$ cat src/rtl/intrusion_pkg.sv
// Shared definitions for the slow-signal monitors: measurement FSM states and
// the default no-edge timeout.
package intrusion_pkg;

  typedef enum logic [1:0] {
    ST_IDLE,
    ST_ARM,
    ST_MEASURE,
    ST_LOST
  } state_t;

  localparam int DEF_TIMEOUT = 120_000_000;

endpackage

$ cat src/rtl/heartbeat_period_meter_if.sv
// Result channel of the period meter.
interface heartbeat_period_meter_if #(
  parameter int CNT_W = 28
) ();
  // Valid/ready: the producer raises period_valid with period_out and holds both
  // stable until a cycle where period_valid && period_ready (the transfer);
  // period_ready may change freely and never depends on period_valid.
  logic [CNT_W-1:0] period_out;
  logic             period_valid;
  logic             period_ready;

  modport master (output period_out, output period_valid, input period_ready);
  modport slave  (input period_out, input period_valid, output period_ready);
endinterface

$ cat src/rtl/sync_edge_detect.sv
// Multi-flop synchronizer with a rising-edge detector. o_rise is the raw
// detection; o_pulse is the same event registered one cycle later.
module sync_edge_detect #(
  parameter int STAGES = 2
) (
  input  logic clk_in,
  input  logic rst_n,
  input  logic i_sig,
  output logic o_rise,
  output logic o_pulse
);

  logic [STAGES-1:0] r_sync;
  logic              r_dly;
  logic              r_pulse;

  always_ff @(posedge clk_in or negedge rst_n) begin
    if (!rst_n) begin
      r_sync  <= '0;
      r_dly   <= 1'b0;
      r_pulse <= 1'b0;
    end else begin
      r_sync  <= {r_sync[STAGES-2:0], i_sig};
      r_dly   <= r_sync[STAGES-1];
      r_pulse <= o_rise;
    end
  end

  assign o_rise  = r_sync[STAGES-1] & ~r_dly;
  assign o_pulse = r_pulse;

endmodule

$ cat src/rtl/heartbeat_period_meter.sv
// Measures edge-to-edge period of a slow asynchronous pulse train, flags a
// missing edge as timeout and a result dropped under backpressure as overrun.
module heartbeat_period_meter
  import intrusion_pkg::*;
#(
  parameter int CNT_W       = 28,
  parameter int TIMEOUT     = DEF_TIMEOUT,
  parameter int SYNC_STAGES = 2
) (
  input  logic   clk_in,
  input  logic   rst_n,
  input  logic   enable,
  input  logic   sig_in,
  output logic   edge_pulse,
  output logic   timeout,
  output logic   overrun,
  output state_t o_state,
  heartbeat_period_meter_if.master res
);

  state_t           r_state, w_state_nx;
  logic [CNT_W-1:0] r_cnt, w_cnt_nx;
  logic [CNT_W-1:0] r_out, w_out_nx;
  logic             r_valid, w_valid_nx;
  logic             r_to, w_to_nx;
  logic             r_ovr, w_ovr_nx;
  logic             w_rise;
  logic             w_at_limit;
  logic             w_accept;
  logic             w_res_vld;
  logic [CNT_W-1:0] w_res;

  sync_edge_detect #(.STAGES(SYNC_STAGES)) u_sync (
    .clk_in  (clk_in),
    .rst_n   (rst_n),
    .i_sig   (sig_in),
    .o_rise  (w_rise),
    .o_pulse (edge_pulse)
  );

  // Stored count of TIMEOUT-1 means this cycle completes TIMEOUT edge-free cycles.
  assign w_at_limit = (r_cnt == CNT_W'(TIMEOUT - 1));
  assign w_accept   = r_valid & res.period_ready;

  always_ff @(posedge clk_in or negedge rst_n) begin
    if (!rst_n) begin
      r_state <= ST_IDLE;
      r_cnt   <= '0;
      r_out   <= '0;
      r_valid <= 1'b0;
      r_to    <= 1'b0;
      r_ovr   <= 1'b0;
    end else begin
      r_state <= w_state_nx;
      r_cnt   <= w_cnt_nx;
      r_out   <= w_out_nx;
      r_valid <= w_valid_nx;
      r_to    <= w_to_nx;
      r_ovr   <= w_ovr_nx;
    end
  end

  always_comb begin
    w_state_nx = r_state;
    w_cnt_nx   = r_cnt;
    w_out_nx   = r_out;
    w_valid_nx = r_valid;
    w_to_nx    = r_to;
    w_ovr_nx   = r_ovr;
    w_res_vld  = 1'b0;
    w_res      = '0;
    if (!enable) begin
      w_state_nx = ST_IDLE;
      w_cnt_nx   = '0;
      w_valid_nx = 1'b0;
      w_to_nx    = 1'b0;
      w_ovr_nx   = 1'b0;
    end else begin
      unique case (r_state)
        ST_IDLE: begin
          w_state_nx = ST_ARM;
          w_cnt_nx   = '0;
        end
        ST_ARM, ST_MEASURE: begin
          // An edge in the final cycle still wins, so results top out at TIMEOUT.
          if (w_rise) begin
            w_state_nx = ST_MEASURE;
            w_cnt_nx   = '0;
            w_res_vld  = (r_state == ST_MEASURE);
            w_res      = r_cnt + CNT_W'(1);
          end else if (w_at_limit) begin
            w_state_nx = ST_LOST;
            w_cnt_nx   = r_cnt + CNT_W'(1);
            w_to_nx    = 1'b1;
          end else begin
            w_cnt_nx   = r_cnt + CNT_W'(1);
          end
        end
        ST_LOST: begin
          if (w_rise) begin
            w_state_nx = ST_MEASURE;
            w_cnt_nx   = '0;
            w_to_nx    = 1'b0;
          end
        end
        default: w_state_nx = ST_IDLE;
      endcase

      if (w_res_vld) begin
        if (!r_valid || res.period_ready) begin
          w_out_nx   = w_res;
          w_valid_nx = 1'b1;
        end else begin
          w_ovr_nx   = 1'b1;
        end
      end else if (w_accept) begin
        w_valid_nx = 1'b0;
      end
    end
  end

  assign res.period_out   = r_out;
  assign res.period_valid = r_valid;
  assign timeout          = r_to;
  assign overrun          = r_ovr;
  assign o_state          = r_state;

endmodule

$ cat src/flat_wrapper.sv
// flat-port wrapper written by rule: the top's interface ports become plain ports
module heartbeat_period_meter_flat import intrusion_pkg::*;
#(
  parameter int CNT_W       = 28,
  parameter int TIMEOUT     = DEF_TIMEOUT,
  parameter int SYNC_STAGES = 2
)
  (clk_in, rst_n, enable, sig_in, edge_pulse, timeout, overrun, o_state, res_period_out, res_period_valid, res_period_ready);
  heartbeat_period_meter_if #(.CNT_W(CNT_W)) res_i ();
  input  logic clk_in;
  input  logic rst_n;
  input  logic enable;
  input  logic sig_in;
  output logic edge_pulse;
  output logic timeout;
  output logic overrun;
  output state_t o_state;
  output wire logic [$bits(res_i.period_out)-1:0] res_period_out;
  output wire logic [$bits(res_i.period_valid)-1:0] res_period_valid;
  input wire logic [$bits(res_i.period_ready)-1:0] res_period_ready;
  assign res_period_out = res_i.period_out;
  assign res_period_valid = res_i.period_valid;
  assign res_i.period_ready = res_period_ready;
  heartbeat_period_meter #(.CNT_W(CNT_W), .TIMEOUT(TIMEOUT), .SYNC_STAGES(SYNC_STAGES)) u_core (.clk_in(clk_in), .rst_n(rst_n), .enable(enable), .sig_in(sig_in), .edge_pulse(edge_pulse), .timeout(timeout), .overrun(overrun), .o_state(o_state), .res(res_i));
endmodule
$ cat config.mk
export PLATFORM = asap7
export DESIGN_NAME = heartbeat_period_meter_flat
export DESIGN_NICKNAME = d
export VERILOG_FILES = /design/src/rtl/intrusion_pkg.sv /design/src/rtl/heartbeat_period_meter_if.sv /design/src/rtl/sync_edge_detect.sv /design/src/rtl/heartbeat_period_meter.sv /design/src/flat_wrapper.sv
export SDC_FILE = /design/constraint.sdc
export NUM_CORES = 1
export LEC_CHECK = 0
export BUFFER_PORTS_ARGS = -buffer_cell BUFx4_ASAP7_75t_R
export CAP_MARGIN = 20
export CORE_MARGIN = 1
export CORE_UTILIZATION = 49
export CORNER = WC
export DETAILED_ROUTE_END_ITERATION = 16
export PLACE_DENSITY = 0.7
export SYNTH_ARGS = -nofsm -noshare
export SYNTH_HDL_FRONTEND = slang
export SYNTH_SLANG_ARGS = --single-unit
export TNS_END_PERCENT = 50
$ cat constraint.sdc
# times in ps, capacitances in fF
create_clock -name clk_in -period 650 [get_ports clk_in]
set_clock_uncertainty 20 [all_clocks]
set_input_delay 97.5 -clock clk_in [delete_from_list [all_inputs] [get_ports clk_in]]
set_output_delay 97.5 -clock clk_in [all_outputs]
set_load 1 [all_outputs]
# == Word level (Yosys, flattened, before mapping) ==
# Cells that the tools add are included.
# W data, S select, Z words.
# word_totals
out_inout_bits,34
elab_cells,61
mem_bits_ro,0
mem_count,0
regBits,65
latchBits,0
ram_bits,0
# op_classes
reduce_logical,9
multipliers,0
bitwise_logic,3
shift,0
n_eq_ne,13
mux,26
magnitude_cmp,0
div_mod_pow,0
n_addsub,1
# ops
operator,n
$mux W28,5
$pmux W28 S3,1
$add A28 B1 Y28 const B,1
$eq A28 B27 Y1 const B,1
$mux W1,14
$mux W2,4
$ne A3 B1 Y1 const B,2
$ne A3 B2 Y1 const B,2
$ne A3 B3 Y1 const B,2
$pmux W2 S3,1
$reduce_and A2 Y1,3
$eq A2 B2 Y1 const B,2
$ne A4 B3 Y1 const B,1
$reduce_and A4 Y1,1
$reduce_and A3 Y1,1
$and A1 B1 Y1,2
$eq A2 B1 Y1 const B,1
$logic_not A2 Y1,1
$ne A2 B1 Y1 const B,1
$ne A2 B2 Y1 const B,1
$pmux W1 S2,1
$reduce_or A2 Y1,1
$logic_not A1 Y1,1
$logic_or A1 B1 Y1,1
$not A1 Y1,1

# == Longest topological paths before layout ==
# Gate-level depths: netlist (run 1).
# depth
ltp_word,7
ltp_mapped,9

# == Modules after synthesis ==
# Synthesis (run 1) repeated with hierarchy kept, for this count alone.
# unflattened
cells_unflattened,361
hier_area_um2,51.234
# by_module_without_submodules
module,area_each_um2,n_inst,cells_each
heartbeat_period_meter,49.353,1,352
sync_edge_detect,1.881,1,9

# == Worst setup path after synthesis (run 1) ==
# OpenSTA, ideal clock, no wires.
# synth_timing
kind,flip-flop to flip-flop
from,reg u_core.r_cnt[0]
to,"reg u_core.r_out[27], in the netlist u_core.res.period_out[27]"
required_time_ps,619.4
t_arrival_ps,539.3
path_buffers,2
path_stages_with_launch,8
slack_ps,80.1
synth_period_minus_slack_ps,569.9
setup_ps,10.6
cell_sequence,DFFASRHQNx1 BUFx6f OR5x1 OR4x2 OR5x1 OR4x1 OA211x2 BUFx6f
# synth_via
elab_chain_cells,3
# synth_rtl
item,line_no,rtl
"start, declared",heartbeat_period_meter.sv:22,"logic [CNT_W-1:0] r_cnt, w_cnt_nx;"
"start signal, assigned",heartbeat_period_meter.sv:55,r_cnt <= w_cnt_nx;
$add A28 B1 Y28,heartbeat_period_meter.sv:90,w_res = r_cnt + CNT_W'(1);
$mux W28,heartbeat_period_meter.sv:86,if (w_rise) begin
$mux W28,heartbeat_period_meter.sv:79,unique case (r_state)
"end signal, assigned",heartbeat_period_meter.sv:56,r_out <= w_out_nx;
"end, declared",heartbeat_period_meter.sv:23,"logic [CNT_W-1:0] r_out, w_out_nx;"
# No other way between the ends.
# A chain may end at the register's enable or synchronous reset.

# == Final worst setup path (run 1) ==
# layout_timing
from,reg u_core.r_cnt[1]
to,"reg u_core.r_out[27], in the netlist u_core.res.period_out[27]"
# Same word-level chain as after synthesis.

==> results of run 1 <==
layout make-up:
| class | instances | share of cell area (%) |
|---|---|---|
| clock buffers | 14 | 2.03 |
| clock inverters | 2 | 0.241 |
| repair buffers | 46 | 7.38 |
| inverters | 55 | 3.98 |
| tie cells | 65 | 4.71 |
| multi-input cells | 218 | 37.2 |
| flip-flops and latches | 65 | 40.8 |
| well taps | 76 | 3.67 |
state kept, by name (all words and copies together), names as in the netlist:
register	flops
u_core.res.period_valid	1
u_core.r_cnt	28
u_core.u_sync.r_sync	2
u_core.u_sync.r_dly	1
u_core.overrun	1
u_core.timeout	1
u_core.o_state	2
u_core.u_sync.o_pulse	1
u_core.res.period_out	28
per-layer routing:
metal | wire [um] | share of wire, % | global-route usage [%]
M5 | 27 | 2.7 | 2.46
M2 | 375 | 38 | 19.4
M4 | 92 | 9.2 | 2.54
M3 | 500 | 50 | 16.7
M6 | 0 | 0 | 0
M7 | 0 | 0 | 0
metrics by stage:
stage          cells  power [mW]  hold slack (ps)
6_report         541       0.163             13.3
5_1_grt          541       0.170             3.38
4_1_cts          541       0.164             10.4
3_5_place_dp     524       0.110             49.4
3_3_place_gp     524       0.109             48.0
2_1_floorplan    439       0.101             47.2
final timing paths:
| path | from | to | slack, ps | cells past startpoint |
|---|---|---|---|---|
| worst max register to register | u_core.r_cnt[1]$_DFFE_PN0P_ | u_core.res.period_out[27]$_DFFE_PN0P_ | 80 | 5 |
| min in group asynchronous | rst_n | u_core.res.period_out[10]$_DFFE_PN0P_ | 20 | 1 |
| worst max-delay path | u_core.r_cnt[1]$_DFFE_PN0P_ | u_core.res.period_out[27]$_DFFE_PN0P_ | 80 | 5 |
| worst min-delay path | sig_in | u_core.u_sync.r_sync[0]$_DFF_PN0_ | 13 | 2 |
| worst min register to register | u_core.u_sync.r_sync[0]$_DFF_PN0_ | u_core.u_sync.r_sync[1]$_DFF_PN0_ | 47 | 1 |
| max in group asynchronous | rst_n | u_core.res.period_valid$_DFFE_PN0P_ | 512 | 1 |
layout by cell type (no fill, tap or decap), drive strengths merged:
cell type  count
OR2            5
BUF           60
AND4           3
INV           57
OAI22          3
OR4           21
OA21          19
NOR3           3
XNOR2          3
XOR2           4
DFFASRHQN     65
AO32           4
AND5           2
AND2          17
TIEHI         65
AOI21          6
OAI21         21
AOI211         2
NOR2           9
OR3           15
NAND2         17
OA211          8
OR5            3
AO21          34
AND3          13
AO22           6
repair_timing:
action,CTS,global route
hold buffers,1,0
endpoints found under the hold margin,1,0
resized for setup,0,0
power groups by stage:
stage          clock, mW  sequential [mW]  combinational [mW]
6_report          0.0549           0.0714              0.0362
5_1_grt           0.0596           0.0718              0.0385
4_1_cts           0.0558           0.0714              0.0365
3_5_place_dp           0           0.0734              0.0362
3_3_place_gp           0           0.0732              0.0360
2_1_floorplan          0           0.0711              0.0295
cells by family after synthesis:
group / Yosys count / share of synthesized area (%)
AOI/OAI and AO/OA: 103 / 21.1
buffers and inverters: 91 / 10.0
other: 1 / 0.0834
xor gates and xnor gates: 7 / 2.14
and+or+nand+nor: 108 / 19.7
DFF: 65 / 47.0
==> results.cfg, run 1 <==
[outcome]
outcome = finished, final reports clean

[setup_path]
cpMaxStageDelayCell = DFFASRHQNx1
critical_path.max_stage_delay_ps = 139
cp.buffers_inverters = 0
crit_top_cell = OR5x1
crit_fanout = 8
path_cells = OR5x1 -> OR4x2 -> OR5x1 -> OR4x1 -> OA211x2
endpoint_kind = flip-flop
arrival_ps = 641
critical_path_required_ps = 721
cp_top_family = simple AND/OR/NAND/NOR gates
crit_type = reg -> reg
start_kind = flip-flop

[synthesis]
synth_cell_types = 31
synth_top_area_share_pct = 47.0
synth_seq_area_share_pct = 47.0
yosys.area.top_type = DFFASRHQNx1
syn_area_um2 = 52.4
synth_common_cells = DFFASRHQNx1 (65), INVx1 (55), AO21x1 (34)
async_reset_ff_share_pct = 100
synth_warnings = 1
synth_ff_type = DFFASRHQNx1
yosysMostFrequentCell = DFFASRHQNx1
synth_seq_cells = 65
syn_inst = 375
netlist_top_cells_area = DFFASRHQNx1 (47%), AO21x1 (5.7%), OAI21x1 (4.7%)
avgSynthCellArea_um2 = 0.140

[clock_tree]
cts_tree = built
cts.path.max_buffers = 2
postCtsSetupBuffers = 0
cts.sinks = 65
htreeDepth = 3
cts.clk_slew.worst_paths_ps = 47
cts_inserted_buffers = 9
clock_latency_ps = 96
cts_root_buffer = BUFx2

[detailed_routing]
vias = 3656
drt_first_pass_iters = 4
avgRoutedWirePerCell_um = 1.84
detail_route.iter0.violations = 100
via_per_inst = 6.76
routed_wl_um = 996
antenna_left = 0
drc_errors = 0

[power_and_ir_drop]
p_sw_share_pct = 33.4
internal_power_mw = 0.108
switchingPower_mw = 0.0543
power_density_nw_per_um2 = 2690
power_frac_comb_pct = 22.3
peakVddDrop_mv = 1.12
power_frac_seq_pct = 44.0
power.leakage_nw = 673
pwr-share-clk_pct = 33.8

[timing]
rsz0062_at_grt = false
fin_tns_setup_ps = 0
drv_slew = 0
final-setup-viol-count = 0
fmax_mhz = 1760
tightestPinTransition_ps = 252
worst_slack_ps = 80.4
fin_crit_sh_pct = 87.6
max_slew_margin_pct = 21.4
finalCriticalPeriod_ps = 570
hold_viol = 0

[place]
port-buffer-count = 38
place_congestion = 0.576
place_area_um2 = 59.0
preCtsSetupSlack_ps = 90.2
hpwl_um = 698

[finish]
diodes = 0
fillers = 586
multiInputGateArea_um2 = 22.5
drive_gt1_share_pct = 26.5
finalInstanceArea_um2 = 60.4
syn_to_final_growth_pct = 15.2
final_nets = 465
final_util_pct = 57.1
regArea_um2 = 24.6

[min_path]
hp-class = in -> reg

[global_route]
grt_max_degree = 66
grt_pass1_vias = 3343
grt_usage_pct = 8.38
overflow = 0
grt_pass1_wl_um = 1640

[floorplanning]
fp.coreArea_um2 = 106
die_x_um = 12.3
io_pins = 39
initial_core_util_pct = 49.5
die_y_um = 12.3
fp-row-count = 38
die_area_um2 = 152

[flow_run]
drv_cap = 0
(Power assumes the default switching activity.)
==> inputs of run 2 (changes only) <==
- ABC_AREA: default -> 1
==> results.cfg, run 2 <==
[clock_tree]
cts_inserted_buffers = 9
cts_tree = built
htreeDepth = 3
clock_latency_ps = 97
cts.path.max_buffers = 2
ctsResizeCount = 0
cts_root_buffer = BUFx2
postCtsSetupBuffers = 0
postCtsHoldBufs = 1
cts.sinks = 65
cts.clk_slew.worst_paths_ps = 55

[synthesis]
syn_inst = 368
synth_common_cells = DFFASRHQNx1 (65), INVx1 (59), NOR2x1 (42)
syn_area_um2 = 54.5
synth_seq_cells = 65
async_reset_ff_share_pct = 100
avgSynthCellArea_um2 = 0.148
synth_seq_area_share_pct = 45.2
synth_cell_types = 32
synth_top_area_share_pct = 45.2
yosys.area.top_type = DFFASRHQNx1
netlist_top_cells_area = DFFASRHQNx1 (45%), OAI21x1 (6.9%), NOR2x1 (6.7%)
synth_warnings = 1
yosysMostFrequentCell = DFFASRHQNx1
synth_ff_type = DFFASRHQNx1

[outcome]
outcome = finished, final reports clean

[power_and_ir_drop]
power_mw = 0.194
power.leakage_nw = 667
power_density_nw_per_um2 = 3050
peakVddDrop_mv = 2.68

[setup_path]
endpoint_kind = flip-flop
path_cells = INVx2 -> NOR2x2 -> AND3x4 -> NAND2x2 -> NOR2x2 -> INVx3 -> BUFx6f -> NAND2x2 -> OAI21x1
critical_path.max_stage_delay_ps = 103
crit_fanout = 23
critical_path_required_ps = 693
crit_type = reg -> reg
cpMaxStageDelayCell = DFFASRHQNx1
start_kind = flip-flop
arrival_ps = 528

[finish]
layout_common_cells = DFFASRHQNx1 (65), TIEHIx1 (65), INVx1 (59)
final_nets = 476
diodes = 0
drive_gt1_share_pct = 24.6
final_util_pct = 59.3
finalInstanceArea_um2 = 63.8
syn_to_final_growth_pct = 17.0
fillers = 585

[global_route]
grt_pass1_wl_um = 1490
grt_pass1_vias = 3158
grt_usage_pct = 7.13
grt_max_degree = 66
overflow = 0

[detailed_routing]
wl_m4_um = 60
m2_length_um = 347
m3_length_um = 448
antenna_left = 0
drt_first_pass_iters = 4
detail_route.iter0.violations = 54
avgRoutedWirePerCell_um = 1.59
routed_wl_um = 879
via_per_inst = 6.06
vias = 3343
drc_errors = 0

[floorplanning]
initial_core_util_pct = 50.7
fp.coreArea_um2 = 107
die_area_um2 = 157
io_pins = 39
fp-row-count = 38
die_x_um = 12.5
die_y_um = 12.5

[timing]
fmax_mhz = 2060
finalCriticalPeriod_ps = 485
tightestPinTransition_ps = 235
fin_crit_sh_pct = 74.6
rsz0062_at_grt = false
fin_tns_setup_ps = 0
final-setup-viol-count = 0
max_slew_margin_pct = 26.7
hold_slack_ps = 20.9
hold_viol = 0
drv_slew = 0

[place]
place_congestion = 0.551
place_area_um2 = 61.8
hpwl_um = 645
port-buffer-count = 38

[min_path]
hp-class = in -> async

[flow_run]
drv_cap = 0
[run 2: cell types whose count changed in the layout (fill, tap and decap cells not counted), moves of 12 or more]
cell,previous run,this run
AND2x2,17,3
OR4x1,17,0
NAND2x2,0,12
AO21x1,34,17
NAND2x1,17,40
OA21x2,19,2
OR3x1,15,2
NOR2x1,9,42
[run 2: final timing paths]
path	endpoint	startpoint	slack, ps	cells after the start
min in group clk_in	u_core.overrun$_DFFE_PN0P_	enable	23	2
hold reg to reg	u_core.u_sync.r_sync[1]$_DFF_PN0_	u_core.u_sync.r_sync[0]$_DFF_PN0_	49	1
max in group asynchronous	u_core.res.period_out[20]$_DFFE_PN0P_	rst_n	519	1
setup reg to reg	u_core.res.period_out[21]$_DFFE_PN0P_	u_core.u_sync.r_dly$_DFF_PN0_	165	9
setup / recovery	u_core.res.period_out[21]$_DFFE_PN0P_	u_core.u_sync.r_dly$_DFF_PN0_	165	9
hold / removal	u_core.res.period_out[6]$_DFFE_PN0P_	rst_n	21	1
[run 2: stage by stage]
step           instances  worst slack (ps)
4_1_cts              551               170
3_5_place_dp         534               183
6_report             552               165
5_1_grt              552               150
2_1_floorplan        432               220
3_3_place_gp         534               186
[run 2: power by group]
part	total [mW]	leakage, nW	internal (mW)	switching (mW)
combinational	0.0484	510	0.0240	0.0239
sequential	0.0770	126	0.0701	0.00677
clock	0.0688	30.6	0.0353	0.0335
[run 2: worst max-delay path, delay by kind of cell, from the launching register on]
kind	cells	cell delay [ps]
AND/OR/NAND/NOR	5	132
flip-flops	1	103
buffers and inverters	3	164
AO/OA/AOI/OAI	1	14
[run 2: layout make-up]
class                           instances  area, um2  area share, %
Tie cell                               65       2.84           4.46
Timing Repair Buffer                   44       4.39           6.88
Inverter                               63       2.83           4.44
Multi-Input combinational cell        223       25.0           39.3
Tap cell                               76       2.22           3.48
Clock buffer                           14       1.62           2.54
Sequential cell                        65       24.6           38.6
Clock inverter                          2      0.175          0.274
[run 2: cell families (layout without fill, tap and decap cells)]
group,count (synthesis),after routing,share of synthesized area (%)
other cells,1,65,0.0803
compound gates,69,69,14.5
flops,65,65,45.2
simple gates,134,134,25.6
xor+xnor,20,20,5.89
buf+inv,79,123,8.72
[run 2: per-layer routing]
metal  track usage, %  part of all wire [%]  vias to the layer above
M7                  0                     0                        -
M5               2.12                   2.7                        0
M1                  -                     -                     1286
M2               16.1                    39                     1879
M3               14.2                    51                      143
M4               2.60                   6.8                       35
M6                  0                     0                        0
==> inputs of run 3 (changes only) <==
- ABC_AREA: 1 -> 0
- PLACE_DENSITY: 0.7 -> 0.72
- clock period: 650 -> 420 ps (I/O delays scaled with it)
==> results.cfg, run 3 (synthesized netlist as in run 1, its figures left out) <==
[timing]
final-setup-viol-count = 48
fmax_mhz = 1940
fin_crit_sh_pct = 123
rsz0062_at_grt = true
drv_slew = 0
tightestPinTransition_ps = 263
hold_viol = 0
worst_slack_ps = -94.7
max_slew_margin_pct = 17.9
finalCriticalPeriod_ps = 515
hold_slack_ps = 6.31

[outcome]
violations = setup timing
outcome = finished, violations left

[power_and_ir_drop]
peakVddDrop_mv = 1.78
power.leakage_nw = 906
power_mw = 0.284
power_density_nw_per_um2 = 4070

[finish]
diodes = 0
layout_common_cells = BUFx2 (73), DFFASRHQNx1 (65), TIEHIx1 (65)
final_nets = 558
layoutNonFillerInstCount = 633
final_common_cell = BUFx2
drive_gt1_share_pct = 40.6
syn_to_final_growth_pct = 33.1

[floorplanning]
io_pins = 39
die_x_um = 12.3
die_y_um = 12.3
die_area_um2 = 152
initial_core_util_pct = 49.5
fp.coreArea_um2 = 106
fp-row-count = 38

[setup_path]
rrSetupSlack_ps = -95
crit_fanout = 5
crit_top_cell = OR5x1
crit_type = reg -> reg
cpMaxStageDelayCell = DFFASRHQNx1
cp_top_family = simple AND/OR/NAND/NOR gates
start_kind = flip-flop
endpoint_kind = flip-flop
critical_path_required_ps = 489
path_cells = OR5x1 -> OR4x2 -> OR5x1 -> OR4x1 -> OA211x2
arrival_ps = 584
critical_path.max_stage_delay_ps = 114
cp.buffers_inverters = 0

[detailed_routing]
drc_errors = 0
routed_wl_um = 1080
vias = 4073
detail_route.iter0.violations = 73
avgRoutedWirePerCell_um = 1.71
drt_first_pass_iters = 3
via_per_inst = 6.43
antenna_left = 0

[clock_tree]
clock_latency_ps = 99
cts.clk_slew.worst_paths_ps = 49
cts_root_buffer = BUFx2
cts.sinks = 65
htreeDepth = 3
cts.path.max_buffers = 2
cts_inserted_buffers = 9
cts_tree = built

[global_route]
grt_max_degree = 66
grt_pass1_wl_um = 1800
overflow = 0
grt_usage_pct = 9.20
grt_pass1_vias = 3815

[place]
port-buffer-count = 38
place_congestion = 0.553
hpwl_um = 793
place_inst = 598

[flow_run]
drv_cap = 0

[min_path]
hp-class = in -> async
run 3: final cells by class:
class | instances | area, um2
Tie cell | 65 | 2.84
Timing Repair Buffer | 139 | 12.8
Clock buffer | 15 | 1.72
Sequential cell | 65 | 24.6
Tap cell | 76 | 2.22
Multi-Input combinational cell | 218 | 23.2
Inverter | 55 | 2.42
Fill cell | 563 | 36.0
run 3: final timing paths:
check,start,to,depth (start not counted)
max in group asynchronous,rst_n,u_core.res.period_out[27]$_DFFE_PN0P_,2
setup reg to reg,u_core.r_cnt[1]$_DFFE_PN0P_,u_core.res.period_out[27]$_DFFE_PN0P_,5
min in group clk_in,res_period_ready,u_core.overrun$_DFFE_PN0P_,4
hold / removal,rst_n,u_core.r_cnt[2]$_DFFE_PN0P_,2
setup / recovery,u_core.r_cnt[1]$_DFFE_PN0P_,u_core.res.period_out[27]$_DFFE_PN0P_,5
hold reg to reg,u_core.u_sync.r_sync[0]$_DFF_PN0_,u_core.u_sync.r_sync[1]$_DFF_PN0_,1
run 3: where the power goes:
part / internal (mW) / switching [mW] / total, mW
Clock: 0.0559 / 0.0496 / 0.106
Sequential: 0.102 / 0.00584 / 0.108
Combinational: 0.0370 / 0.0324 / 0.0701
run 3: layer usage:
layer	global-route usage, %	wire, um	part of all wire [%]	vias to the layer above
M1	-	-	-	1549
M2	19.9	396	37	2261
M3	19.5	567	52	221
M4	2.22	78	7.2	42
M5	3.39	41	3.8	0
M6	0	0	0	0
M7	0	0	0	-
run 3: worst reg2reg max path: cells and delay by family (launching register included):
family / cells / stage delay (ps)
flops: 1 / 114
simple gates: 4 / 320
compound gates: 1 / 54
run 3: per-stage QoR:
| step | worst slack (ps) | instance area (um2) | TNS (ps) | util [%] |
|---|---|---|---|---|
| after floorplan | -150 | 55.6 | -3481 | - |
| after global placement | -83.4 | 65.3 | -2138 | 61.8 |
| after detailed placement | -90.9 | 65.3 | -2290 | 61.8 |
| after CTS | -91.7 | 69.3 | -2222 | 65.5 |
| after global routing | -103 | 69.8 | -2818 | 66.0 |
| final | -94.7 | 69.8 | -2345 | 66.0 |
run 3: repair_timing:
action	CTS	global route
endpoints found under the setup margin	55	57
hold endpoints to repair	68	0
setup buffers	10	3
pin swaps	31	21
hold buffers	7	0
resized for setup	29	9
